This run uses the ASAP7 PDK with modified .lib files. The gates' delay, capacitance and power values were changed, so the results differ from those of the original ASAP7. The other PDK files (.lef, .gds, wire RC) are unchanged.

[config.mk]
export PLATFORM = asap7
export DESIGN_NAME = mult_div_unit_flat
export DESIGN_NICKNAME = d
export VERILOG_FILES = /design/src/rtl/mult_div_pkg.sv /design/src/rtl/mult_div_if.sv /design/src/rtl/div_restoring_step.sv /design/src/rtl/mult_div_unit.sv /design/src/flat_wrapper.sv
export SDC_FILE = /design/constraint.sdc
export NUM_CORES = 1
export LEC_CHECK = 0
export CAP_MARGIN = 20
export CORE_ASPECT_RATIO = 0.75
export CORE_MARGIN = 3
export CORE_UTILIZATION = 65
export CORNER = TC
export CTS_BUF_LIST = BUFx4_ASAP7_75t_R
export CTS_CLUSTER_SIZE = 14
export DETAILED_ROUTE_END_ITERATION = 10
export DONT_BUFFER_PORTS = 1
export PLACE_DENSITY = 0.89
export SETUP_SLACK_MARGIN = 10.0
export SYNTH_ARGS = -nofsm -noshare
export SYNTH_HDL_FRONTEND = slang
export SYNTH_SLANG_ARGS = --single-unit
export TC_NLDM_LIB_FILES = /design/modified/asap7sc7p5t_AO_RVT_TT_nldm_211120.lib /design/modified/asap7sc7p5t_INVBUF_RVT_TT_nldm_220122.lib /design/modified/asap7sc7p5t_OA_RVT_TT_nldm_211120.lib /design/modified/asap7sc7p5t_SIMPLE_RVT_TT_nldm_211120.lib /design/modified/asap7sc7p5t_SEQ_RVT_TT_nldm_220123.lib
[constraint.sdc]
# times in ps, capacitances in fF
create_clock -name clk -period 2000 [get_ports clk]
set_input_delay 600 -clock clk [delete_from_list [all_inputs] [get_ports clk]]
set_output_delay 600 -clock clk [all_outputs]
set_load 5 [all_outputs]
[src/rtl/mult_div_pkg.sv]
// Shared types and constants for the multicycle multiply/divide unit.
package mult_div_pkg;

    localparam int DEFAULT_WIDTH = 32;
    localparam int CNT_W         = $clog2(DEFAULT_WIDTH + 1);
    localparam int FIX_W         = 64;

    typedef enum logic [1:0] {
        IDLE,
        MULT,
        DIV,
        DONE
    } state_t;

    // Conditional two's-complement negation; callers zero-extend into and truncate out of FIX_W.
    function automatic logic [FIX_W-1:0] sign_fix(input logic [FIX_W-1:0] v, input logic neg);
        return neg ? (~v + 1'b1) : v;
    endfunction

endpackage

[src/rtl/mult_div_if.sv]
// Request/result bundle between the control unit (master) and the mult/div unit (slave).
interface mult_div_if import mult_div_pkg::*; #(
    parameter int WIDTH = DEFAULT_WIDTH
) ();
    logic             start_mult;
    logic             start_div;
    logic [WIDTH-1:0] a;
    logic [WIDTH-1:0] b;
    logic [WIDTH-1:0] hi;
    logic [WIDTH-1:0] lo;
    logic             busy;
    logic             done;
    logic             div_zero;

    modport master (
        output start_mult, start_div, a, b,
        input  hi, lo, busy, done, div_zero
    );

    modport slave (
        input  start_mult, start_div, a, b,
        output hi, lo, busy, done, div_zero
    );
endinterface

[src/rtl/div_restoring_step.sv]
// One combinational iteration of unsigned restoring division (shift, trial subtract, restore).
module div_restoring_step import mult_div_pkg::*; #(
    parameter int WIDTH = DEFAULT_WIDTH
) (
    input  logic [WIDTH-1:0] rem,
    input  logic [WIDTH-1:0] quo,
    input  logic [WIDTH-1:0] divisor,
    output logic [WIDTH-1:0] rem_next,
    output logic [WIDTH-1:0] quo_next
);
    logic [WIDTH:0]   shifted;
    logic [WIDTH+1:0] trial;
    logic             unused_trial_bit;

    always_comb begin
        shifted = {rem, quo[WIDTH-1]};
        trial   = {1'b0, shifted} - {2'b00, divisor};
        // rem < divisor always holds, so a successful trial fits back into WIDTH bits.
        if (trial[WIDTH+1]) begin
            rem_next = shifted[WIDTH-1:0];
            quo_next = {quo[WIDTH-2:0], 1'b0};
        end else begin
            rem_next = trial[WIDTH-1:0];
            quo_next = {quo[WIDTH-2:0], 1'b1};
        end
    end

    assign unused_trial_bit = trial[WIDTH];

endmodule

[src/rtl/mult_div_unit.sv]
// Multicycle signed Booth multiply / restoring divide with HI/LO result registers.
// Optional feature macro: DIV_ZERO_EXC_EN (divide-by-zero short-circuits with div_zero flag).
module mult_div_unit import mult_div_pkg::*; #(
    parameter int WIDTH = DEFAULT_WIDTH
) (
    input  logic     clk,
    input  logic     reset,
    mult_div_if.slave bus
);
    localparam int CW    = $clog2(WIDTH + 1);
    localparam int ACC_W = 2 * WIDTH + 2;

    state_t           state_reg;
    logic [CW-1:0]    cnt_reg;
    logic [ACC_W-1:0] acc_reg;
    logic [WIDTH:0]   mcand_reg;
    logic [WIDTH-1:0] rem_reg, quo_reg, divisor_reg;
    logic             neg_q_reg, neg_r_reg;
    logic [WIDTH-1:0] hi_reg, lo_reg;
    logic             busy_reg, done_reg, div_zero_reg;

    logic [WIDTH:0]   booth_sum;
    logic [ACC_W-1:0] booth_next;
    logic [WIDTH-1:0] rem_next, quo_next;
    logic [WIDTH-1:0] abs_a, abs_b, quo_fixed, rem_fixed;
    logic             last_iter;

    // The high partial product carries one guard bit: subtracting -2^(WIDTH-1) would overflow WIDTH bits.
    always_comb begin
        case (acc_reg[1:0])
            2'b01:   booth_sum = acc_reg[ACC_W-1:WIDTH+1] + mcand_reg;
            2'b10:   booth_sum = acc_reg[ACC_W-1:WIDTH+1] - mcand_reg;
            default: booth_sum = acc_reg[ACC_W-1:WIDTH+1];
        endcase
        booth_next = $signed({booth_sum, acc_reg[WIDTH:0]}) >>> 1;
    end

    assign abs_a     = WIDTH'(sign_fix(FIX_W'(bus.a), bus.a[WIDTH-1]));
    assign abs_b     = WIDTH'(sign_fix(FIX_W'(bus.b), bus.b[WIDTH-1]));
    assign quo_fixed = WIDTH'(sign_fix(FIX_W'(quo_next), neg_q_reg));
    assign rem_fixed = WIDTH'(sign_fix(FIX_W'(rem_next), neg_r_reg));
    assign last_iter = (cnt_reg == CW'(WIDTH - 1));

    div_restoring_step #(.WIDTH(WIDTH)) u_div_step (
        .rem      (rem_reg),
        .quo      (quo_reg),
        .divisor  (divisor_reg),
        .rem_next (rem_next),
        .quo_next (quo_next)
    );

    always_ff @(posedge clk) begin
        if (reset) begin
            state_reg    <= IDLE;
            cnt_reg      <= '0;
            acc_reg      <= '0;
            mcand_reg    <= '0;
            rem_reg      <= '0;
            quo_reg      <= '0;
            divisor_reg  <= '0;
            neg_q_reg    <= 1'b0;
            neg_r_reg    <= 1'b0;
            hi_reg       <= '0;
            lo_reg       <= '0;
            busy_reg     <= 1'b0;
            done_reg     <= 1'b0;
            div_zero_reg <= 1'b0;
        end else begin
            case (state_reg)
                IDLE: begin
                    if (bus.start_mult) begin
                        mcand_reg <= {bus.a[WIDTH-1], bus.a};
                        acc_reg   <= {{(WIDTH+1){1'b0}}, bus.b, 1'b0};
                        cnt_reg   <= '0;
                        busy_reg  <= 1'b1;
                        state_reg <= MULT;
                    end else if (bus.start_div) begin
`ifdef DIV_ZERO_EXC_EN
                        if (bus.b == '0) begin
                            done_reg     <= 1'b1;
                            div_zero_reg <= 1'b1;
                            state_reg    <= DONE;
                        end else
`endif
                        begin
                            rem_reg     <= '0;
                            quo_reg     <= abs_a;
                            divisor_reg <= abs_b;
                            neg_q_reg   <= bus.a[WIDTH-1] ^ bus.b[WIDTH-1];
                            neg_r_reg   <= bus.a[WIDTH-1];
                            cnt_reg     <= '0;
                            busy_reg    <= 1'b1;
                            state_reg   <= DIV;
                        end
                    end
                end
                MULT: begin
                    acc_reg <= booth_next;
                    cnt_reg <= cnt_reg + 1'b1;
                    if (last_iter) begin
                        hi_reg    <= booth_next[2*WIDTH:WIDTH+1];
                        lo_reg    <= booth_next[WIDTH:1];
                        busy_reg  <= 1'b0;
                        done_reg  <= 1'b1;
                        state_reg <= DONE;
                    end
                end
                DIV: begin
                    rem_reg <= rem_next;
                    quo_reg <= quo_next;
                    cnt_reg <= cnt_reg + 1'b1;
                    if (last_iter) begin
                        hi_reg    <= rem_fixed;
                        lo_reg    <= quo_fixed;
                        busy_reg  <= 1'b0;
                        done_reg  <= 1'b1;
                        state_reg <= DONE;
                    end
                end
                DONE: begin
                    done_reg     <= 1'b0;
                    div_zero_reg <= 1'b0;
                    state_reg    <= IDLE;
                end
                default: state_reg <= IDLE;
            endcase
        end
    end

    assign bus.hi       = hi_reg;
    assign bus.lo       = lo_reg;
    assign bus.busy     = busy_reg;
    assign bus.done     = done_reg;
    assign bus.div_zero = div_zero_reg;

endmodule
[src/flat_wrapper.sv]
// flat-port wrapper written by rule: the top's interface ports become plain ports
module mult_div_unit_flat import mult_div_pkg::*;
#(
    parameter int WIDTH = DEFAULT_WIDTH
)
  (clk, reset, bus_start_mult, bus_start_div, bus_a, bus_b, bus_hi, bus_lo, bus_busy, bus_done, bus_div_zero);
  mult_div_if #(.WIDTH(WIDTH)) bus_i ();
  input  logic clk;
  input  logic reset;
  input wire logic [$bits(bus_i.start_mult)-1:0] bus_start_mult;
  input wire logic [$bits(bus_i.start_div)-1:0] bus_start_div;
  input wire logic [$bits(bus_i.a)-1:0] bus_a;
  input wire logic [$bits(bus_i.b)-1:0] bus_b;
  output wire logic [$bits(bus_i.hi)-1:0] bus_hi;
  output wire logic [$bits(bus_i.lo)-1:0] bus_lo;
  output wire logic [$bits(bus_i.busy)-1:0] bus_busy;
  output wire logic [$bits(bus_i.done)-1:0] bus_done;
  output wire logic [$bits(bus_i.div_zero)-1:0] bus_div_zero;
  assign bus_i.start_mult = bus_start_mult;
  assign bus_i.start_div = bus_start_div;
  assign bus_i.a = bus_a;
  assign bus_i.b = bus_b;
  assign bus_hi = bus_i.hi;
  assign bus_lo = bus_i.lo;
  assign bus_busy = bus_i.busy;
  assign bus_done = bus_i.done;
  assign bus_div_zero = bus_i.div_zero;
  mult_div_unit #(.WIDTH(WIDTH)) u_core (.clk(clk), .reset(reset), .bus(bus_i));
endmodule
[asap7_excerpts/config.mk]
# Some lines of asap7/config.mk
# A value set with ?= is a default, which the design's own settings replace.
export DONT_USE_CELLS          = *x1p*_ASAP7* *xp*_ASAP7*
export DONT_USE_CELLS          += SDF* ICG*
export IO_PLACER_H             ?= M4
export IO_PLACER_V             ?= M5
export MIN_ROUTING_LAYER       ?= M2
export MIN_CLK_ROUTING_LAYER   ?= M4
export MAX_ROUTING_LAYER       ?= M7
[asap7_excerpts/tech.lef]
# Some lines of asap7/lef/asap7_tech_1x_201209.lef
LAYER M1
  TYPE ROUTING ;
  DIRECTION VERTICAL ;
  PITCH 0.036 ;
  WIDTH 0.018 ;
END M1
LAYER M2
  TYPE ROUTING ;
  DIRECTION HORIZONTAL ;
  WIDTH 0.018 ;
  PITCH 0.045 0.036 ;
END M2
LAYER M3
  TYPE ROUTING ;
  DIRECTION VERTICAL ;
  PITCH 0.036 ;
  WIDTH 0.018 ;
END M3
LAYER M4
  TYPE ROUTING ;
  DIRECTION HORIZONTAL ;
  PITCH 0.048 ;
  WIDTH 0.024 ;
END M4
LAYER M5
  TYPE ROUTING ;
  DIRECTION VERTICAL ;
  PITCH 0.048 ;
  WIDTH 0.024 ;
END M5
LAYER M6
  TYPE ROUTING ;
  DIRECTION HORIZONTAL ;
  PITCH 0.064 ;
  WIDTH 0.032 ;
END M6
LAYER M7
  TYPE ROUTING ;
  DIRECTION VERTICAL ;
  PITCH 0.064 ;
  WIDTH 0.032 ;
  TYPE ROUTING ;
  DIRECTION VERTICAL ;
END M7
# Some lines of asap7/lef/asap7sc7p5t_28_R_1x_220121a.lef
SITE asap7sc7p5t
  CLASS CORE ;
  SIZE 0.054 BY 0.270 ;
END asap7sc7p5t
[asap7_excerpts/setRC.tcl]
# Some lines of asap7/setRC.tcl
# kohm/um and fF/um, for estimates until the routed wires are extracted.
set_layer_rc -layer M2 -resistance 4.62311E-02 -capacitance 1.84542E-01
set_layer_rc -layer M3 -resistance 3.63251E-02 -capacitance 1.53955E-01
set_layer_rc -layer M4 -resistance 2.03083E-02 -capacitance 1.89434E-01
set_layer_rc -layer M5 -resistance 1.93005E-02 -capacitance 1.71593E-01
set_layer_rc -layer M6 -resistance 1.18619E-02 -capacitance 1.76146E-01
set_layer_rc -layer M7 -resistance 1.25311E-02 -capacitance 1.47030E-01
set_wire_rc -signal -resistance 3.23151E-02 -capacitance 1.73323E-01
set_wire_rc -clock -resistance 5.13971E-02 -capacitance 1.44549E-01
[asap7_excerpts/modified/cells.lib]
/* Modified .lib (not the original ASAP7 values) */
/* Excerpt of the modified library that the flow read. It holds, for a selection of cell families,
   the type with the most total area after synthesis (run 1). Some cells of the worst setup path
   after synthesis (run 1) are included. Some of that path's arcs have their delay table, with only
   the index points near the path's slews and loads. Where several tables fit an arc's edges, the
   slowest sets its delay; tables that set no delay on this path are left out. Further tables are
   examples, with their first few index points only. All files have the units and conditions of the
   first. Everything else is left out. */
/* /design/modified/asap7sc7p5t_AO_RVT_TT_nldm_211120.lib (modified) */
library (asap7sc7p5t_AO_RVT_TT_nldm_211120) {
  delay_model : table_lookup;
  capacitive_load_unit (1,ff);
  leakage_power_unit : "1pW";
  time_unit : "1ps";
  voltage_unit : "1V";
  input_threshold_pct_fall : 50;
  input_threshold_pct_rise : 50;
  nom_voltage : 0.7;
  output_threshold_pct_fall : 50;
  output_threshold_pct_rise : 50;
  slew_lower_threshold_pct_fall : 10;
  slew_lower_threshold_pct_rise : 10;
  slew_upper_threshold_pct_fall : 90;
  slew_upper_threshold_pct_rise : 90;
  lu_table_template (delay_template_7x7_x1) {
    variable_1 : input_net_transition;
    variable_2 : total_output_net_capacitance;
  }
  cell (AO21x1_ASAP7_75t_R) {
    area : 0.08748;
    leakage_power () {
      value : 183.213;
    }
    pin (Y) {
      direction : output;
      function : "(A1 * A2) + (B)";
      max_capacitance : 46.08;
      timing () {
        related_pin : "A1";
        timing_sense : positive_unate;
        timing_type : combinational;
        cell_rise (delay_template_7x7_x1) {
          index_1 ("5, 10");
          index_2 ("0.72, 1.44");
          values ( \
            "15.9871, 19.1249", \
            "17.0494, 20.1857" \
          );
        }
      }
    }
    pin (A1) {
      direction : input;
      capacitance : 0.600507;
    }
    pin (A2) {
      direction : input;
      capacitance : 0.615622;
    }
    pin (B) {
      direction : input;
      capacitance : 0.616396;
    }
  }
}
/* /design/modified/asap7sc7p5t_INVBUF_RVT_TT_nldm_220122.lib (modified) */
library (asap7sc7p5t_INVBUF_RVT_TT_nldm_211120) {
  lu_table_template (delay_template_7x7_x1) {
    variable_1 : input_net_transition;
    variable_2 : total_output_net_capacitance;
  }
  cell (BUFx2_ASAP7_75t_R) {
    area : 0.0729;
    leakage_power () {
      value : 274.216;
    }
    pin (Y) {
      direction : output;
      function : "A";
      max_capacitance : 92.16;
      timing () {
        related_pin : "A";
        timing_sense : positive_unate;
        timing_type : combinational;
        cell_rise (delay_template_7x7_x1) {
          index_1 ("5, 10");
          index_2 ("1.44, 2.88, 5.76");
          values ( \
            "13.5399, 16.1908, 20.9678", \
            "14.9612, 17.5564, 22.4209" \
          );
        }
      }
    }
    pin (A) {
      direction : input;
      capacitance : 0.523593;
    }
  }
  cell (INVx1_ASAP7_75t_R) {
    area : 0.04374;
    leakage_power () {
      value : 118.688;
    }
    pin (Y) {
      direction : output;
      function : "!A";
      max_capacitance : 46.08;
      timing () {
        related_pin : "A";
        timing_sense : negative_unate;
        timing_type : combinational;
        cell_rise (delay_template_7x7_x1) {
          index_1 ("5, 10");
          index_2 ("0.72, 1.44");
          values ( \
            "6.21643, 8.85712", \
            "7.82942, 10.4543" \
          );
        }
      }
    }
    pin (A) {
      direction : input;
      capacitance : 0.743914;
    }
  }
}
/* /design/modified/asap7sc7p5t_OA_RVT_TT_nldm_211120.lib (modified) */
library (asap7sc7p5t_OA_RVT_TT_nldm_211120) {
  lu_table_template (delay_template_7x7_x1) {
    variable_1 : input_net_transition;
    variable_2 : total_output_net_capacitance;
  }
  power_lut_template (power_template_7x7_x1) {
    variable_1 : input_transition_time;
    variable_2 : total_output_net_capacitance;
  }
  cell (OA211x2_ASAP7_75t_R) {
    area : 0.11664;
    leakage_power () {
      value : 272.527;
    }
    pin (Y) {
      direction : output;
      function : "(A1 * B * C) + (A2 * B * C)";
      max_capacitance : 92.16;
      internal_power () {
        related_pin : "C";
        when : "(!A1 * A2 * B)";
        rise_power (power_template_7x7_x1) {
          index_1 ("5, 10, 20");
          index_2 ("1.44, 2.88");
          values ( \
            "0.162381, 0.167715", \
            "0.160681, 0.166135", \
            "0.159469, 0.164505" \
          );
        }
      }
    }
    pin (A1) {
      direction : input;
      capacitance : 0.517378;
    }
    pin (A2) {
      direction : input;
      capacitance : 0.547922;
    }
    pin (B) {
      direction : input;
      capacitance : 0.417441;
    }
    pin (C) {
      direction : input;
      capacitance : 0.428721;
    }
  }
  cell (OA21x2_ASAP7_75t_R) {
    area : 0.10206;
    pin (Y) {
      direction : output;
      function : "(A1 * B) + (A2 * B)";
      max_capacitance : 92.16;
      timing () {
        related_pin : "B";
        timing_sense : positive_unate;
        timing_type : combinational;
        when : "(A1 * !A2)";
        cell_fall (delay_template_7x7_x1) {
          index_1 ("10, 20, 40");
          index_2 ("1.44, 2.88");
          values ( \
            "15.1552, 17.573", \
            "18.0691, 20.4868", \
            "22.9995, 25.5092" \
          );
        }
      }
    }
    pin (A1) {
      direction : input;
      capacitance : 0.587965;
    }
    pin (A2) {
      direction : input;
      capacitance : 0.619984;
    }
    pin (B) {
      direction : input;
      capacitance : 0.607013;
    }
  }
}
/* /design/modified/asap7sc7p5t_SIMPLE_RVT_TT_nldm_211120.lib (modified) */
library (asap7sc7p5t_SIMPLE_RVT_TT_nldm_211120) {
  lu_table_template (delay_template_7x7_x1) {
    variable_1 : input_net_transition;
    variable_2 : total_output_net_capacitance;
  }
  power_lut_template (power_template_7x7_x1) {
    variable_1 : input_transition_time;
    variable_2 : total_output_net_capacitance;
  }
  cell (AND2x2_ASAP7_75t_R) {
    area : 0.08748;
    leakage_power () {
      value : 287.589;
    }
    pin (Y) {
      direction : output;
      function : "(A * B)";
      max_capacitance : 92.16;
      timing () {
        related_pin : "A";
        timing_sense : positive_unate;
        timing_type : combinational;
        cell_rise (delay_template_7x7_x1) {
          index_1 ("5, 10");
          index_2 ("1.44, 2.88, 5.76");
          values ( \
            "23.5459, 27.8878, 35.4313", \
            "25.0136, 29.3424, 36.915" \
          );
        }
      }
    }
    pin (A) {
      direction : input;
      capacitance : 0.613824;
    }
    pin (B) {
      direction : input;
      capacitance : 0.668429;
    }
  }
  cell (MAJx2_ASAP7_75t_R) {
    area : 0.13122;
    leakage_power () {
      value : 281.197;
    }
    pin (Y) {
      direction : output;
      function : "(A * B) + (A * C) + (B * C)";
      max_capacitance : 92.16;
      timing () {
        related_pin : "A";
        timing_sense : positive_unate;
        timing_type : combinational;
        cell_rise (delay_template_7x7_x1) {
          index_1 ("5, 10, 20");
          index_2 ("1.44, 2.88");
          values ( \
            "25.7317, 30.2977", \
            "27.4833, 32.0402", \
            "31.3242, 35.8633" \
          );
        }
      }
    }
    pin (A) {
      direction : input;
      capacitance : 0.663356;
    }
    pin (B) {
      direction : input;
      capacitance : 1.25176;
    }
    pin (C) {
      direction : input;
      capacitance : 1.0645;
    }
  }
  cell (NAND2x1_ASAP7_75t_R) {
    area : 0.08748;
    leakage_power () {
      value : 160.574;
    }
    pin (Y) {
      direction : output;
      function : "(!A) + (!B)";
      max_capacitance : 46.08;
      timing () {
        related_pin : "A";
        timing_sense : negative_unate;
        timing_type : combinational;
        cell_rise (delay_template_7x7_x1) {
          index_1 ("5, 10, 20");
          index_2 ("0.72, 1.44, 2.88");
          values ( \
            "15.1506, 19.4783, 27.9193", \
            "17.655, 22.1248, 30.5377", \
            "22.996, 27.3816, 35.8986" \
          );
        }
      }
    }
    pin (A) {
      direction : input;
      capacitance : 1.00008;
    }
    pin (B) {
      direction : input;
      capacitance : 1.00023;
    }
  }
  cell (NOR2x1_ASAP7_75t_R) {
    area : 0.08748;
    leakage_power () {
      value : 150.996;
    }
    pin (Y) {
      direction : output;
      function : "(!A * !B)";
      max_capacitance : 46.08;
    }
    pin (A) {
      direction : input;
      capacitance : 1.19162;
    }
    pin (B) {
      direction : input;
      capacitance : 1.21044;
    }
  }
  cell (NOR2x2_ASAP7_75t_R) {
    area : 0.1458;
    pin (Y) {
      direction : output;
      function : "(!A * !B)";
      max_capacitance : 92.16;
      timing () {
        related_pin : "B";
        timing_sense : negative_unate;
        timing_type : combinational;
        cell_rise (delay_template_7x7_x1) {
          index_1 ("5, 10, 20");
          index_2 ("1.44, 2.88");
          values ( \
            "11.9346, 16.0885", \
            "14.1441, 18.409", \
            "17.7723, 22.8943" \
          );
        }
      }
    }
    pin (A) {
      direction : input;
      capacitance : 2.29764;
    }
    pin (B) {
      direction : input;
      capacitance : 2.44049;
    }
  }
  cell (OR2x2_ASAP7_75t_R) {
    area : 0.08748;
    pin (Y) {
      direction : output;
      function : "(A) + (B)";
      max_capacitance : 92.16;
      timing () {
        related_pin : "B";
        timing_sense : positive_unate;
        timing_type : combinational;
        cell_fall (delay_template_7x7_x1) {
          index_1 ("20, 40");
          index_2 ("2.88, 5.76, 11.52");
          values ( \
            "45.8117, 54.3035, 69.2716", \
            "54.7454, 63.2804, 78.2846" \
          );
        }
      }
    }
    pin (A) {
      direction : input;
      capacitance : 0.516851;
    }
    pin (B) {
      direction : input;
      capacitance : 0.531179;
    }
  }
  cell (OR3x1_ASAP7_75t_R) {
    area : 0.08748;
    leakage_power () {
      value : 129.41;
    }
    pin (Y) {
      direction : output;
      function : "(A) + (B) + (C)";
      max_capacitance : 46.08;
      timing () {
        related_pin : "B";
        timing_sense : positive_unate;
        timing_type : combinational;
        cell_fall (delay_template_7x7_x1) {
          index_1 ("20, 40, 80");
          index_2 ("1.44, 2.88, 5.76");
          values ( \
            "51.4843, 60.3265, 75.6653", \
            "58.225, 67.1398, 82.5286", \
            "68.5507, 77.7789, 93.6231" \
          );
        }
      }
      timing () {
        related_pin : "C";
        timing_sense : positive_unate;
        timing_type : combinational;
        cell_fall (delay_template_7x7_x1) {
          index_1 ("20, 40, 80");
          index_2 ("1.44, 2.88, 5.76");
          values ( \
            "51.7839, 60.6131, 75.9541", \
            "57.3316, 66.2219, 81.5197", \
            "65.4293, 74.6283, 90.1919" \
          );
        }
      }
    }
    pin (A) {
      direction : input;
      capacitance : 0.603339;
    }
    pin (B) {
      direction : input;
      capacitance : 0.564123;
    }
    pin (C) {
      direction : input;
      capacitance : 0.564415;
    }
  }
  cell (OR4x1_ASAP7_75t_R) {
    area : 0.10206;
    pin (Y) {
      direction : output;
      function : "(A) + (B) + (C) + (D)";
      max_capacitance : 46.08;
      timing () {
        related_pin : "D";
        timing_sense : positive_unate;
        timing_type : combinational;
        cell_fall (delay_template_7x7_x1) {
          index_1 ("20, 40");
          index_2 ("0.72, 1.44, 2.88");
          values ( \
            "58.928, 65.0059, 74.8357", \
            "64.0122, 70.0723, 79.8524" \
          );
        }
      }
    }
    pin (A) {
      direction : input;
      capacitance : 0.608098;
    }
    pin (B) {
      direction : input;
      capacitance : 0.562892;
    }
    pin (C) {
      direction : input;
      capacitance : 0.558733;
    }
    pin (D) {
      direction : input;
      capacitance : 0.578577;
    }
  }
  cell (OR5x1_ASAP7_75t_R) {
    area : 0.11664;
    pin (Y) {
      direction : output;
      function : "(A) + (B) + (C) + (D) + (E)";
      max_capacitance : 46.08;
      timing () {
        related_pin : "E";
        timing_sense : positive_unate;
        timing_type : combinational;
        cell_fall (delay_template_7x7_x1) {
          index_1 ("5, 10, 20, 40, 80");
          index_2 ("1.44, 2.88, 5.76");
          values ( \
            "74.4788, 85.2724, 102.952", \
            "76.066, 86.922, 104.595", \
            "78.8819, 89.729, 107.399", \
            "83.7159, 94.5477, 112.216", \
            "91.0634, 102.046, 119.877" \
          );
        }
      }
    }
    pin (A) {
      direction : input;
      capacitance : 0.526994;
    }
    pin (B) {
      direction : input;
      capacitance : 0.47906;
    }
    pin (C) {
      direction : input;
      capacitance : 0.477366;
    }
    pin (D) {
      direction : input;
      capacitance : 0.478009;
    }
    pin (E) {
      direction : input;
      capacitance : 0.516063;
    }
  }
  cell (TIELOx1_ASAP7_75t_R) {
    area : 0.04374;
    leakage_power () {
      value : 3.55952;
    }
    pin (L) {
      direction : output;
      function : "0";
    }
  }
  cell (XNOR2x2_ASAP7_75t_R) {
    area : 0.16038;
    leakage_power () {
      value : 456.516;
    }
    pin (Y) {
      direction : output;
      function : "(A * B) + (!A * !B)";
      max_capacitance : 92.16;
      timing () {
        related_pin : "A";
        timing_sense : positive_unate;
        timing_type : combinational;
        when : "B";
        cell_rise (delay_template_7x7_x1) {
          index_1 ("5, 10");
          index_2 ("1.44, 2.88");
          values ( \
            "31.9521, 37.3444", \
            "33.6367, 39.0284" \
          );
        }
      }
      internal_power () {
        related_pin : "B";
        when : "!A";
        rise_power (power_template_7x7_x1) {
          index_1 ("5, 10, 20");
          index_2 ("1.44, 2.88, 5.76");
          values ( \
            "0.690464, 0.701516, 0.712376", \
            "0.684882, 0.695475, 0.705938", \
            "0.676662, 0.687255, 0.698312" \
          );
        }
      }
    }
    pin (A) {
      direction : input;
      capacitance : 1.26445;
    }
    pin (B) {
      direction : input;
      capacitance : 1.22245;
    }
  }
}
/* /design/modified/asap7sc7p5t_SEQ_RVT_TT_nldm_220123.lib (modified) */
library (asap7sc7p5t_SEQ_RVT_TT_nldm_220123) {
  lu_table_template (delay_template_7x7) {
    variable_1 : input_net_transition;
    variable_2 : total_output_net_capacitance;
  }
  power_lut_template (passive_power_template_7x1) {
    variable_1 : input_transition_time;
  }
  cell (DFFHQNx1_ASAP7_75t_R) {
    area : 0.2916;
    leakage_power () {
      value : 484.745;
    }
    pin (QN) {
      direction : output;
      function : "IQN";
      max_capacitance : 46.08;
      timing () {
        related_pin : "CLK";
        timing_sense : non_unate;
        timing_type : rising_edge;
        cell_rise (delay_template_7x7) {
          index_1 ("5, 10");
          index_2 ("0.72, 1.44");
          values ( \
            "47.8233, 52.7937", \
            "49.5835, 54.5595" \
          );
        }
      }
    }
    pin (CLK) {
      direction : input;
      capacitance : 0.455747;
      internal_power () {
        when : "(!D * !QN)";
        fall_power (passive_power_template_7x1) {
          index_1 ("5, 10, 20");
          values ( \
            "0.510715, 0.50766, 0.50241" \
          );
        }
      }
    }
    pin (D) {
      direction : input;
      capacitance : 0.536469;
    }
    ff (IQN,IQNN) {
      clocked_on : "CLK";
      next_state : "!D";
    }
  }
}
The following results are with the modified .lib, not the original.
; ---- After elaboration in Yosys (flattened, before gate mapping)
; Index checks and enable logic that the tools add are counted.
[op_classes]
n_addsub = 8
eq_ne = 13
mux = 34
n_bitwise = 6
n_reduce_logical = 16
[op_table]
columns = cell, count
row1 = $mux W32, 13
row2 = $pmux W32 S2, 4
row3 = $pmux W66 S2, 1
row4 = $add A32 B1 Y32 const B, 4
row5 = $not A32 Y32, 4
row6 = $mux W66, 1
row7 = $pmux W33 S2, 1
row8 = $sub A33 B32 Y34, 1
row9 = $add A33 B33 Y33, 1
row10 = $sub A33 B33 Y33, 1
row11 = $mux W6, 2
row12 = $pmux W6 S2, 1
row13 = $reduce_and A3 Y1, 4
row14 = $reduce_and A2 Y1, 5
row15 = $reduce_bool A2 Y1, 5
row16 = $add A6 B1 Y6 const B, 1
row17 = $eq A2 B2 Y1 const B, 3
row18 = $eq A6 B5 Y1 const B, 1
row19 = $mux W2, 3
row20 = $ne A2 B1 Y1 const B, 3
row21 = $ne A2 B2 Y1 const B, 3
row22 = $pmux W2 S3, 1
row23 = $mux W1, 5
row24 = $eq A2 B1 Y1 const B, 2
row25 = 6 further kinds, 7
[totals]
register_bits = 270
out_inout_bits = 67
elab_cells = 90

; ---- Longest topological paths before layout
; Gate-level depths: netlist (run 1).
[logic_depth]
ltp_word = 7
mapped_depth = 22
mapped_depth_nobuf = 18

; ---- Modules after synthesis
; Synthesis (run 1) repeated with hierarchy kept, for this count alone.
[unflattened]
cells_unflattened = 2855
hier_area_um2 = 340.253
[by_module_without_submodules]
columns = module, n_inst, cells_each, area_per_inst_um2, seq_area_each_um2
row1 = mult_div_unit, 1, 2351, 286.993, 78.440
row2 = div_restoring_step, 1, 504, 53.261, 0.000

; ---- Least setup slack after synthesis (run 1)
; Ideal clock, no wire load.
[synth_path]
path_kind = input port to flip-flop
from = input bus_b[4]
to = register u_core.divisor_reg[31]
setup_time_ps = 21.5
arrival_ps = 1464.2
required_ps = 1978.5
slack_ps = 514.2
cell_stages = 14
n_path_buf = 0
path_cell_list = OR5x1 > OR5x1 > OR5x1 > OR3x1 > OR2x2 > OR3x1 > OR3x1 > OR3x1 > OR3x1 > OR3x1 > OR3x1 > OR4x1 > OA21x2 > NOR2x2
[synth_via]
elab_chain_cells = 3
[synth_rtl]
columns = item, line
row1 = "start, declared", flat_wrapper.sv:13  ; input wire logic [$bits(bus_i.b)-1:0] bus_b;
row2 = $not A32 Y32, mult_div_pkg.sv:17  ; return neg ? (~v + 1'b1) : v;
row3 = $add A32 B1 Y32, mult_div_pkg.sv:17
row4 = $mux W32, mult_div_pkg.sv:17
row5 = "end signal, assigned", mult_div_unit.sv:88  ; divisor_reg <= abs_b;
row6 = "end, declared", mult_div_unit.sv:17  ; logic [WIDTH-1:0] rem_reg, quo_reg, divisor_reg;
; Every way passes these cells.
; A chain may end at the register's enable or synchronous reset.

; ---- Final worst setup path (run 1)
[layout_path]
from = input bus_b[4]
to = register u_core.divisor_reg[30]
; Same word-level chain as after synthesis.

; ---- Use of the excerpt's cells after synthesis (run 1)
[synth_cells_by_type]
columns = lib_cell, count, total_area_um2
row1 = DFFHQNx1, 269, 78.440
row2 = XNOR2x2, 217, 34.802
row3 = OA211x2, 152, 17.729
row4 = AND2x2, 192, 16.796
row5 = AO21x1, 182, 15.921
row6 = BUFx2, 217, 15.819
row7 = NAND2x1, 168, 14.697
row8 = OA21x2, 106, 10.818
row9 = INVx1, 220, 9.623
row10 = OR3x1, 87, 7.611
row11 = NOR2x1, 83, 7.261
row12 = OR2x2, 77, 6.736
row13 = MAJx2, 36, 4.724
row14 = OR4x1, 23, 2.347
row15 = OR5x1, 8, 0.933
row16 = NOR2x2, 1, 0.146
row17 = TIELOx1, 1, 0.044
row18 = other types (25), 642, 87.859
row19 = total, 2681, 332.307

; ---- Cell delays on the worst setup path before layout (run 1)
; Ideal clock, no wire load.
[synth_path_start]
path_kind = input port to flip-flop
input_arrival_ps = 600.0
[synth_path_arcs]
columns = lib_cell, arc, edges, input_transition_ps, load_fF, cell_delay_ps
row1 = OR5x1, E to Y, fall to fall, 0.0, 2.70, 82.3
row2 = OR5x1, E to Y, fall to fall, 45.2, 3.42, 98.9
row3 = OR5x1, E to Y, fall to fall, 52.3, 2.91, 97.0
row4 = OR3x1, C to Y, fall to fall, 47.5, 2.25, 63.9
row5 = OR2x2, B to Y, fall to fall, 33.6, 2.91, 52.0
row6 = OR3x1, C to Y, fall to fall, 24.7, 2.91, 62.1
row7 = OR3x1, C to Y, fall to fall, 39.2, 2.82, 65.6
row8 = OR3x1, C to Y, fall to fall, 38.7, 1.85, 59.5
row9 = OR3x1, C to Y, fall to fall, 29.5, 4.06, 69.6
row10 = OR3x1, B to Y, fall to fall, 50.3, 2.18, 65.5
row11 = OR3x1, C to Y, fall to fall, 33.3, 1.58, 56.3
row12 = OR4x1, D to Y, fall to fall, 26.8, 0.60, 59.6
row13 = OA21x2, B to Y, fall to fall, 19.9, 2.43, 19.7
row14 = NOR2x2, B to Y, fall to rise, 12.2, 0.54, 12.1
[synth_path_end]
arrival_ps = 1464.2
required_ps = 1978.5
slack_ps = 514.2

The following results are with the modified .lib, not the original.
==> results.cfg, run 1 <==
[cts]
cts_tree = done
cts_buffers = 47
holdBufCountCts = 0
cts_setup_buffers = 0
h-tree-depth = 2
cts_root_buffer = BUFx4
cts_max_path_buffers = 3
cts.sinks = 269
cts_resized = 0
clkTransAtPathRegs_ps = 14
clk_latency_ps = 82

[synth]
syn-num-nets = 2751
netlist_area_sq_um = 332
ys_ff_latch = 269
netlist_instances = 2681
synthArstFlopShare = 0
syn_area_per_cell_sq_um = 0.124
synth_ff_type = DFFHQNx1
ys_seq_area_frac = 0.236
synth_warnings = 1
synth.distinct_cells = 42

[critical_path]
crit_type = primary input to flip-flop
cp-startpoint = bus_b[4]
crit_path_end_kind = flip-flop
cp-start-kind = primary input
cp_data_arrival_time_ps = 1536
worstPathRequired_ps = 2071
r2r_cells = 13
r2r-start = u_core.mcand_reg[0]
path_max_fanout = 6

[status]
status = complete, but fails checks
violations = max-slew violations

[finish]
fin_nets = 2601
most-common-layout-cells = DFFHQNx1, INVx1, XNOR2x2
drive_gt1_frac = 0.392
final_common_cell = DFFHQNx1
fin_util = 0.663
diodes = 0
areaGrowthSynthToFinish_pct = -0.228
largest_register_ffs = 65

[floorplanning]
coreArea_sq_um = 500
core.rowCount = 71
die_height_um = 25.6
die_x_um = 32.1
ioPinCount = 135
start_util = 0.665
die-area_sq_um = 821

[timing]
rsz0062_at_grt = false
setup_tns_ps = 0
setup_viol = 0
min_period_ps = 1465
tightestPinTransition_ps = 374
drv_slew = 101
max_freq_ghz = 0.683
max-slew-margin-rel = -0.169
post-route-period-util = 0.733
clock-skew-final_ps = 8.48
hold_viol_final = 0

[routing]
via_per_inst = 9.52
m3_length_mm = 3.99
drc = 0
drt_wl_total_mm = 8.59
antenna_left = 0
drt_iter0_markers = 850
drt_pre_antenna_iters = 5
post_drt_wl_per_cell_um = 3.13
wl_m2_mm = 2.72
vias = 26107
dr_wl_m4_mm = 1.49

[power]
leakage_nw = 552
cellPowerDensity_nw_per_um2 = 1840
vdd_drop_max_mv = 0.888

[placement]
place.gp.congestion = 0.634
dpl.hpwl_mm = 6.54
port_buffers = 0

[hold_path]
hold_class = flip-flop to flip-flop
min-delay-start = u_core.bus.hi[24]
min_path_cells = 1

[grt]
grt_start_max_net_pins = 145
grt_pass1_vias = 22458
grt_overflow_total = 0
grt_pass1_wl_mm = 12.7
grt_util_all_layers = 0.119

[run]
maxCapViolCount = 0
## metrics by stage
| step | setup WS (ps) | hold WS (ps) | cell area [sq um] | power [mW] | instances |
|---|---|---|---|---|---|
| final | 535 | 53.3 | 332 | 0.609 | 2743 |
| after floorplan | 514 | 49.7 | 332 | 0.439 | 2681 |
| after detailed placement | 470 | 52.7 | 323 | 0.458 | 2659 |
| after global routing | 528 | 55.2 | 332 | 0.622 | 2743 |
| after global placement | 490 | 51.5 | 323 | 0.453 | 2659 |
| after CTS | 550 | 52.8 | 331 | 0.601 | 2742 |
## synth_stat cells (44+ instances only)
master / n / area [sq um]
AO21x1: 182 / 15.9
XNOR2x2: 217 / 34.8
OA211x2: 152 / 17.7
BUFx2: 217 / 15.8
XOR2x2: 51 / 8.18
OR3x1: 87 / 7.61
NAND2x1: 168 / 14.7
AND3x1: 94 / 8.22
AND2x2: 192 / 16.8
AND4x1: 46 / 4.69
AO32x1: 44 / 5.13
AOI21x1: 45 / 5.25
NOR2x1: 83 / 7.26
DFFHQNx1: 269 / 78.4
AOI211x1: 54 / 9.45
OA21x2: 106 / 10.8
INVx1: 220 / 9.62
OR2x2: 77 / 6.74
## power by group
group          switching, mW  internal, mW  total, mW
logic                  0.146         0.147      0.293
clock network         0.0613        0.0862      0.148
registers             0.0157         0.153      0.168
total                  0.223         0.386      0.609
## routing by layer
layer | up-vias | part of all wire | track usage
M7 | - | 0 | 0
M6 | 0 | 0.0013 | 0
M5 | 10 | 0.045 | 0.0315
M4 | 280 | 0.17 | 0.0491
M3 | 2504 | 0.46 | 0.234
M2 | 14030 | 0.32 | 0.264
M1 | 9283 | - | -
## final cells by class
class	count	area (sq um)
Clock buffer	68	6.94
Clock inverter	15	0.846
Fill cell	2486	168
Inverter	220	9.65
Multi-Input combinational cell	1973	228
Sequential cell	269	78.5
Tap cell	178	5.19
Tie cell	1	0.0437
Timing Repair Buffer	19	2.13
## cell families after synthesis
family                   synth area share
XOR/XNOR                            0.129
AO/OA/AOI/OAI                       0.314
AND/OR/NAND/NOR                     0.228
flip-flops                          0.236
other                            0.000132
adder cells (fa/ha/maj)            0.0154
buffers and inverters              0.0769
## worst paths after layout
| path | end | slack [ps] |
|---|---|---|
| worst min-delay path | u_core.bus.hi[24] | 53 |
| worst min register to register | u_core.bus.hi[24] | 53 |
| worst max-delay path | u_core.divisor_reg[30] | 535 |
| worst max register to register | u_core.acc_reg[59] | 1098 |
## worst max-delay path: stages
cell and delay, ps:
OR5x1 89, OR5x1 104, OR5x1 101, OR3x1 68, OR2x2 56, OR3x1 65, OR3x1 70, OR3x1 67
OR3x1 75, OR3x1 70, OR3x1 58, NAND2x1 28, XNOR2x2 55, OA211x2 26
Note: power is estimated with default switching activity, not from simulation.
==> run 2, diff against run 1 <==
- clock period: 2000 -> 1380 ps (I/O delays scaled with it)
The following results are with the modified .lib, not the original.
==> run 2 against run 1 <==
The flow still finishes with violations (max-slew violations). Combinational power increased by 44%. Via count shrank 0.32%. Clock-buffer cell count shrank 1. Routed wire length down 1.5%. Setup slack worse by 440 ps. Sequential share of layout area about the same. Non-clock buffer count unchanged. Critical endpoint is now u_core.divisor_reg[31].
==> results.cfg, run 2 (synthesized netlist as in run 1, its figures left out) <==
[finish]
most-common-layout-cells = DFFHQNx1, INVx1, XNOR2x2
areaGrowthSynthToFinish_pct = -0.307
largest_register_ffs = 65
diodes = 0
final_common_cell = DFFHQNx1
drive_gt1_frac = 0.390
stdcell_count = 2741
fin_nets = 2601
finish.instance_area_sq_um = 331

[timing]
max-slew-margin-rel = -0.0815
fin_hold_ws_ps = 52.2
setup_viol = 0
post-route-period-util = 0.934
tightestPinTransition_ps = 346
min_period_ps = 1289
hold_viol_final = 0
rsz0062_at_grt = false
drv_slew = 41
max_freq_ghz = 0.776
setup_tns_ps = 0
clock-skew-final_ps = 8.81

[power]
p_int_mw = 0.557
vdd_drop_max_mv = 1.43
clock_power_share = 0.239
cellPowerDensity_nw_per_um2 = 2650
leakage_nw = 552
p_sw_frac = 0.364
power_switching_mw = 0.319
comb_power_share = 0.482
seqPwrFrac = 0.278

[routing]
drt_wl_total_mm = 8.46
drc = 0
drt_iter0_markers = 868
wl_m2_mm = 2.66
drt_pre_antenna_iters = 5
post_drt_wl_per_cell_um = 3.09
via_per_inst = 9.49
vias = 26023
antenna_left = 0
m3_length_mm = 3.85
dr_wl_m4_mm = 1.56

[cts]
clk_latency_ps = 81
cts_root_buffer = BUFx4
cts_max_path_buffers = 3
holdBufCountCts = 0
cts_buffers = 47
cts_tree = done
cts.sinks = 269
h-tree-depth = 2
cts_resized = 0
cts_setup_buffers = 0
clkTransAtPathRegs_ps = 13

[grt]
grt_pass1_wl_mm = 12.4
grt_overflow_total = 0
grt_util_all_layers = 0.117
grt_start_max_net_pins = 128
grt_pass1_vias = 21992

[status]
status = complete, but fails checks
violations = max-slew violations

[critical_path]
path_max_fanout = 6
cp-start-kind = primary input
worstPathRequired_ps = 1437
cp_data_arrival_time_ps = 1345
crit_path_end_kind = flip-flop
crit_type = primary input to flip-flop

[placement]
placed_cells = 2659
port_buffers = 0
placed_area_sq_um = 323
place.gp.congestion = 0.639
dpl.hpwl_mm = 6.46

[floorplanning]
ioPinCount = 135
core.rowCount = 71
die-area_sq_um = 821
die_height_um = 25.6
coreArea_sq_um = 500
die_x_um = 32.1
start_util = 0.665

[hold_path]
hold_class = flip-flop to flip-flop

[run]
maxCapViolCount = 0
==> run 2: changes by cell type in the layout (fill, tap and decap cells not counted), sizes merged <==
| cell | before | now |
|---|---|---|
| BUF | 87 | 86 |
| INV | 235 | 234 |
==> run 2: worst paths after layout <==
kind,start,endpoint,slack (ps),depth (start not counted)
worst max-delay path,bus_b[4],u_core.divisor_reg[31],91,14
worst min-delay path,u_core.bus.hi[24],u_core.bus.hi[24],52,1
worst max register to register,u_core.mcand_reg[0],u_core.acc_reg[59],478,13
worst min register to register,u_core.bus.hi[24],u_core.bus.hi[24],52,1
==> run 2: power by group through the flow <==
stage                     clock network, mW  logic [mW]  registers, mW
after floorplan                           0       0.398          0.238
after global placement                    0       0.408          0.249
after detailed placement                  0       0.413          0.249
after CTS                             0.208       0.414          0.243
after global routing                  0.217       0.434          0.244
final                                 0.210       0.423          0.244
==> run 2: layer usage <==
metal,GRT usage,vias to the layer above,share of wire
M4,0.0535,271,0.18
M6,0.000220,2,0.00035
M2,0.258,13882,0.31
M7,0.000755,-,0.00059
M1,-,9281,-
M5,0.0326,10,0.045
M3,0.225,2577,0.46
==> run 2: per-stage QoR <==
stage | worst slack (ps) | util | power (mW)
after floorplan | 80.2 | - | 0.636
after global routing | 89.8 | 0.663 | 0.895
after detailed placement | 32.5 | 0.647 | 0.663
after CTS | 112 | 0.662 | 0.866
final | 91.2 | 0.663 | 0.876
after global placement | 53.8 | 0.647 | 0.657
==> run 2: area by class of cell <==
class / count / area, sq um
repair buffers: 19 / 2.07
flip-flops and latches: 269 / 78.5
multi-input cells: 1973 / 228
clock buffers: 67 / 6.84
fillers: 2416 / 169
clock inverters: 14 / 0.744
tie cells: 1 / 0.0437
well taps: 178 / 5.19
inverters: 220 / 9.65
==> run 2: critical path, cell delays in order <==
cell	delay [ps]
OR5x1	91
OR5x1	106
OR5x1	102
OR3x1	67
OR2x2	55
OR3x1	65
OR3x1	70
OR3x1	65
OR3x1	77
OR3x1	71
OR3x1	60
OR4x1	63
OA21x2	21
NOR2x2	13
==> run 3, diff against run 2 <==
- ABC_AREA: not set -> 1
- SLEW_MARGIN: not set -> 0
The following results are with the modified .lib, not the original.
==> run 3 against run 2 <==
The flow still finishes with violations (max-slew violations). Die area up 7.7%. Sequential share of layout area is 2.4 points lower. Critical path depth is 1 lower. Cell count rose by 29%. Clock skew is 1.4 ps lower. Via count grew 15%.
==> results.cfg, run 3 <==
[placement]
placed_cells = 3456
port_buffers = 0
place.gp.congestion = 0.663
dpl.hpwl_mm = 7.57

[critical_path]
crit_path_end_kind = flip-flop
cp_data_arrival_time_ps = 931
crit_type = primary input to flip-flop
path_max_fanout = 7
cp-start-kind = primary input
worstPathRequired_ps = 1449

[grt]
grt_pass1_vias = 25689
top_usage_layer = M2
use_m2 = 0.301
grt_start_max_net_pins = 138
grt_overflow_total = 0
use_m3 = 0.222
grt_pass1_wl_mm = 14.3
m4_usage = 0.0642
grt_util_all_layers = 0.126

[timing]
rsz0062_at_grt = false
hold_viol_final = 0
clock-skew-final_ps = 7.39
drv_slew = 31
setup_tns_ps = 0
setup_viol = 0
max_freq_ghz = 1.16
post-route-period-util = 0.625
tightestPinTransition_ps = 359
max-slew-margin-rel = -0.123
min_period_ps = 862

[finish]
stdcell_count = 3541
fillCellCount = 2852
areaGrowthSynthToFinish_pct = 0.903
drive_gt1_frac = 0.215
largest_register_ffs = 65
diodes = 0
fin_nets = 3387
final_common_cell = INVx1
most-common-layout-cells = INVx1, AO21x1, OAI21x1

[floorplanning]
coreArea_sq_um = 553
die_x_um = 33.4
core.rowCount = 75
die_height_um = 26.5
die-area_sq_um = 884
start_util = 0.659
ioPinCount = 135

[routing]
drt_pre_antenna_iters = 4
antenna_left = 0
post_drt_wl_per_cell_um = 2.71
via_per_inst = 8.43
drt_wl_total_mm = 9.61
drt_iter0_markers = 665
drc = 0
vias = 29849

[synth]
ys_seq_area_frac = 0.215
synth_ff_type = DFFHQNx1
syn_area_per_cell_sq_um = 0.107
ys_top_cells_by_area = DFFHQNx1, OAI21x1, AO21x1
ys_top_cells_by_count = INVx1, AO21x1, OAI21x1
synthArstFlopShare = 0
netlist_instances = 3411
synth.top_cell.area_share = 0.215
yosys.cell_count.top_type = INVx1
yosys.area.top_type = DFFHQNx1
syn-num-nets = 3481
ys_ff_latch = 269
synth.distinct_cells = 43
synth_warnings = 1
netlist_area_sq_um = 365

[cts]
clk_latency_ps = 84
cts_setup_buffers = 0
cts_max_path_buffers = 3
h-tree-depth = 2
holdBufCountCts = 0
cts_root_buffer = BUFx4
cts_tree = done
cts_buffers = 47
cts_resized = 0
clkTransAtPathRegs_ps = 15
cts.sinks = 269

[status]
status = complete, but fails checks
violations = max-slew violations

[hold_path]
hold_class = flip-flop to flip-flop

[run]
maxCapViolCount = 0
[run 3: logic make-up (layout without fill, tap and decap cells)]
kind of cell | after synthesis | count (layout) | synth area share
AO/OA/AOI/OAI | 1366 | 1366 | 0.410
XOR/XNOR | 82 | 82 | 0.0361
adder cells (fa/ha/maj) | 2 | 2 | 0.00112
buffers and inverters | 741 | 683 | 0.103
flip-flops | 269 | 269 | 0.215
other | 1 | 1 | 0.000120
AND/OR/NAND/NOR | 950 | 950 | 0.234
[run 3: critical path, stage by stage]
cell and delay, ps:
INVx1 14, AND3x1 46, AND3x1 49, AND3x1 48, AND3x1 57, AND3x1 70
AND3x1 73, AND2x2 43, AND3x1 34, NOR2x1 24, OA21x2 26, AO21x1 20
INVx1 7
[run 3: worst paths after layout]
check	startpoint	to	slack, ps	cells after the start
setup / recovery	bus_b[1]	u_core.divisor_reg[28]	518	13
hold / removal	u_core.bus.hi[0]	u_core.bus.hi[0]	64	1
setup reg to reg	u_core.divisor_reg[26]	u_core.bus.hi[18]	604	18
hold reg to reg	u_core.bus.hi[0]	u_core.bus.hi[0]	64	1
[run 3: layer usage]
layer	vias up	share of wire	routed length, um
M7	-	0.00010	1
M6	2	0.0034	33
M5	27	0.035	339
M4	288	0.21	2000
M3	2823	0.42	4070
M2	15537	0.33	3170
M1	11172	-	-
[run 3: metrics by stage]
| step | cell area, sq um | setup WS [ps] | hold slack (ps) | utilization |
|---|---|---|---|---|
| final | 368 | 518 | 63.5 | 0.665 |
| after global routing | 368 | 509 | 66.3 | 0.665 |
| after CTS | 368 | 530 | 63.3 | 0.665 |
| after detailed placement | 360 | 442 | 62.9 | 0.651 |
| after global placement | 360 | 445 | 62.5 | 0.651 |
| after floorplan | 365 | 480 | 59.9 | - |
[run 3: layout make-up]
cell class | count | area [sq um] | share of cell area
Multi-Input combinational cell | 2400 | 249 | 0.675
Inverter | 569 | 25.0 | 0.0679
Clock inverter | 18 | 1.05 | 0.00285
Sequential cell | 269 | 78.5 | 0.213
Clock buffer | 67 | 6.84 | 0.0186
Tap cell | 188 | 5.48 | 0.0149
Timing Repair Buffer | 29 | 2.60 | 0.00705
Tie cell | 1 | 0.0437 | 0.000119
Power of run 3 is not shown: default switching activity piles up to over one toggle a cycle in this logic, so the estimate is an artifact.
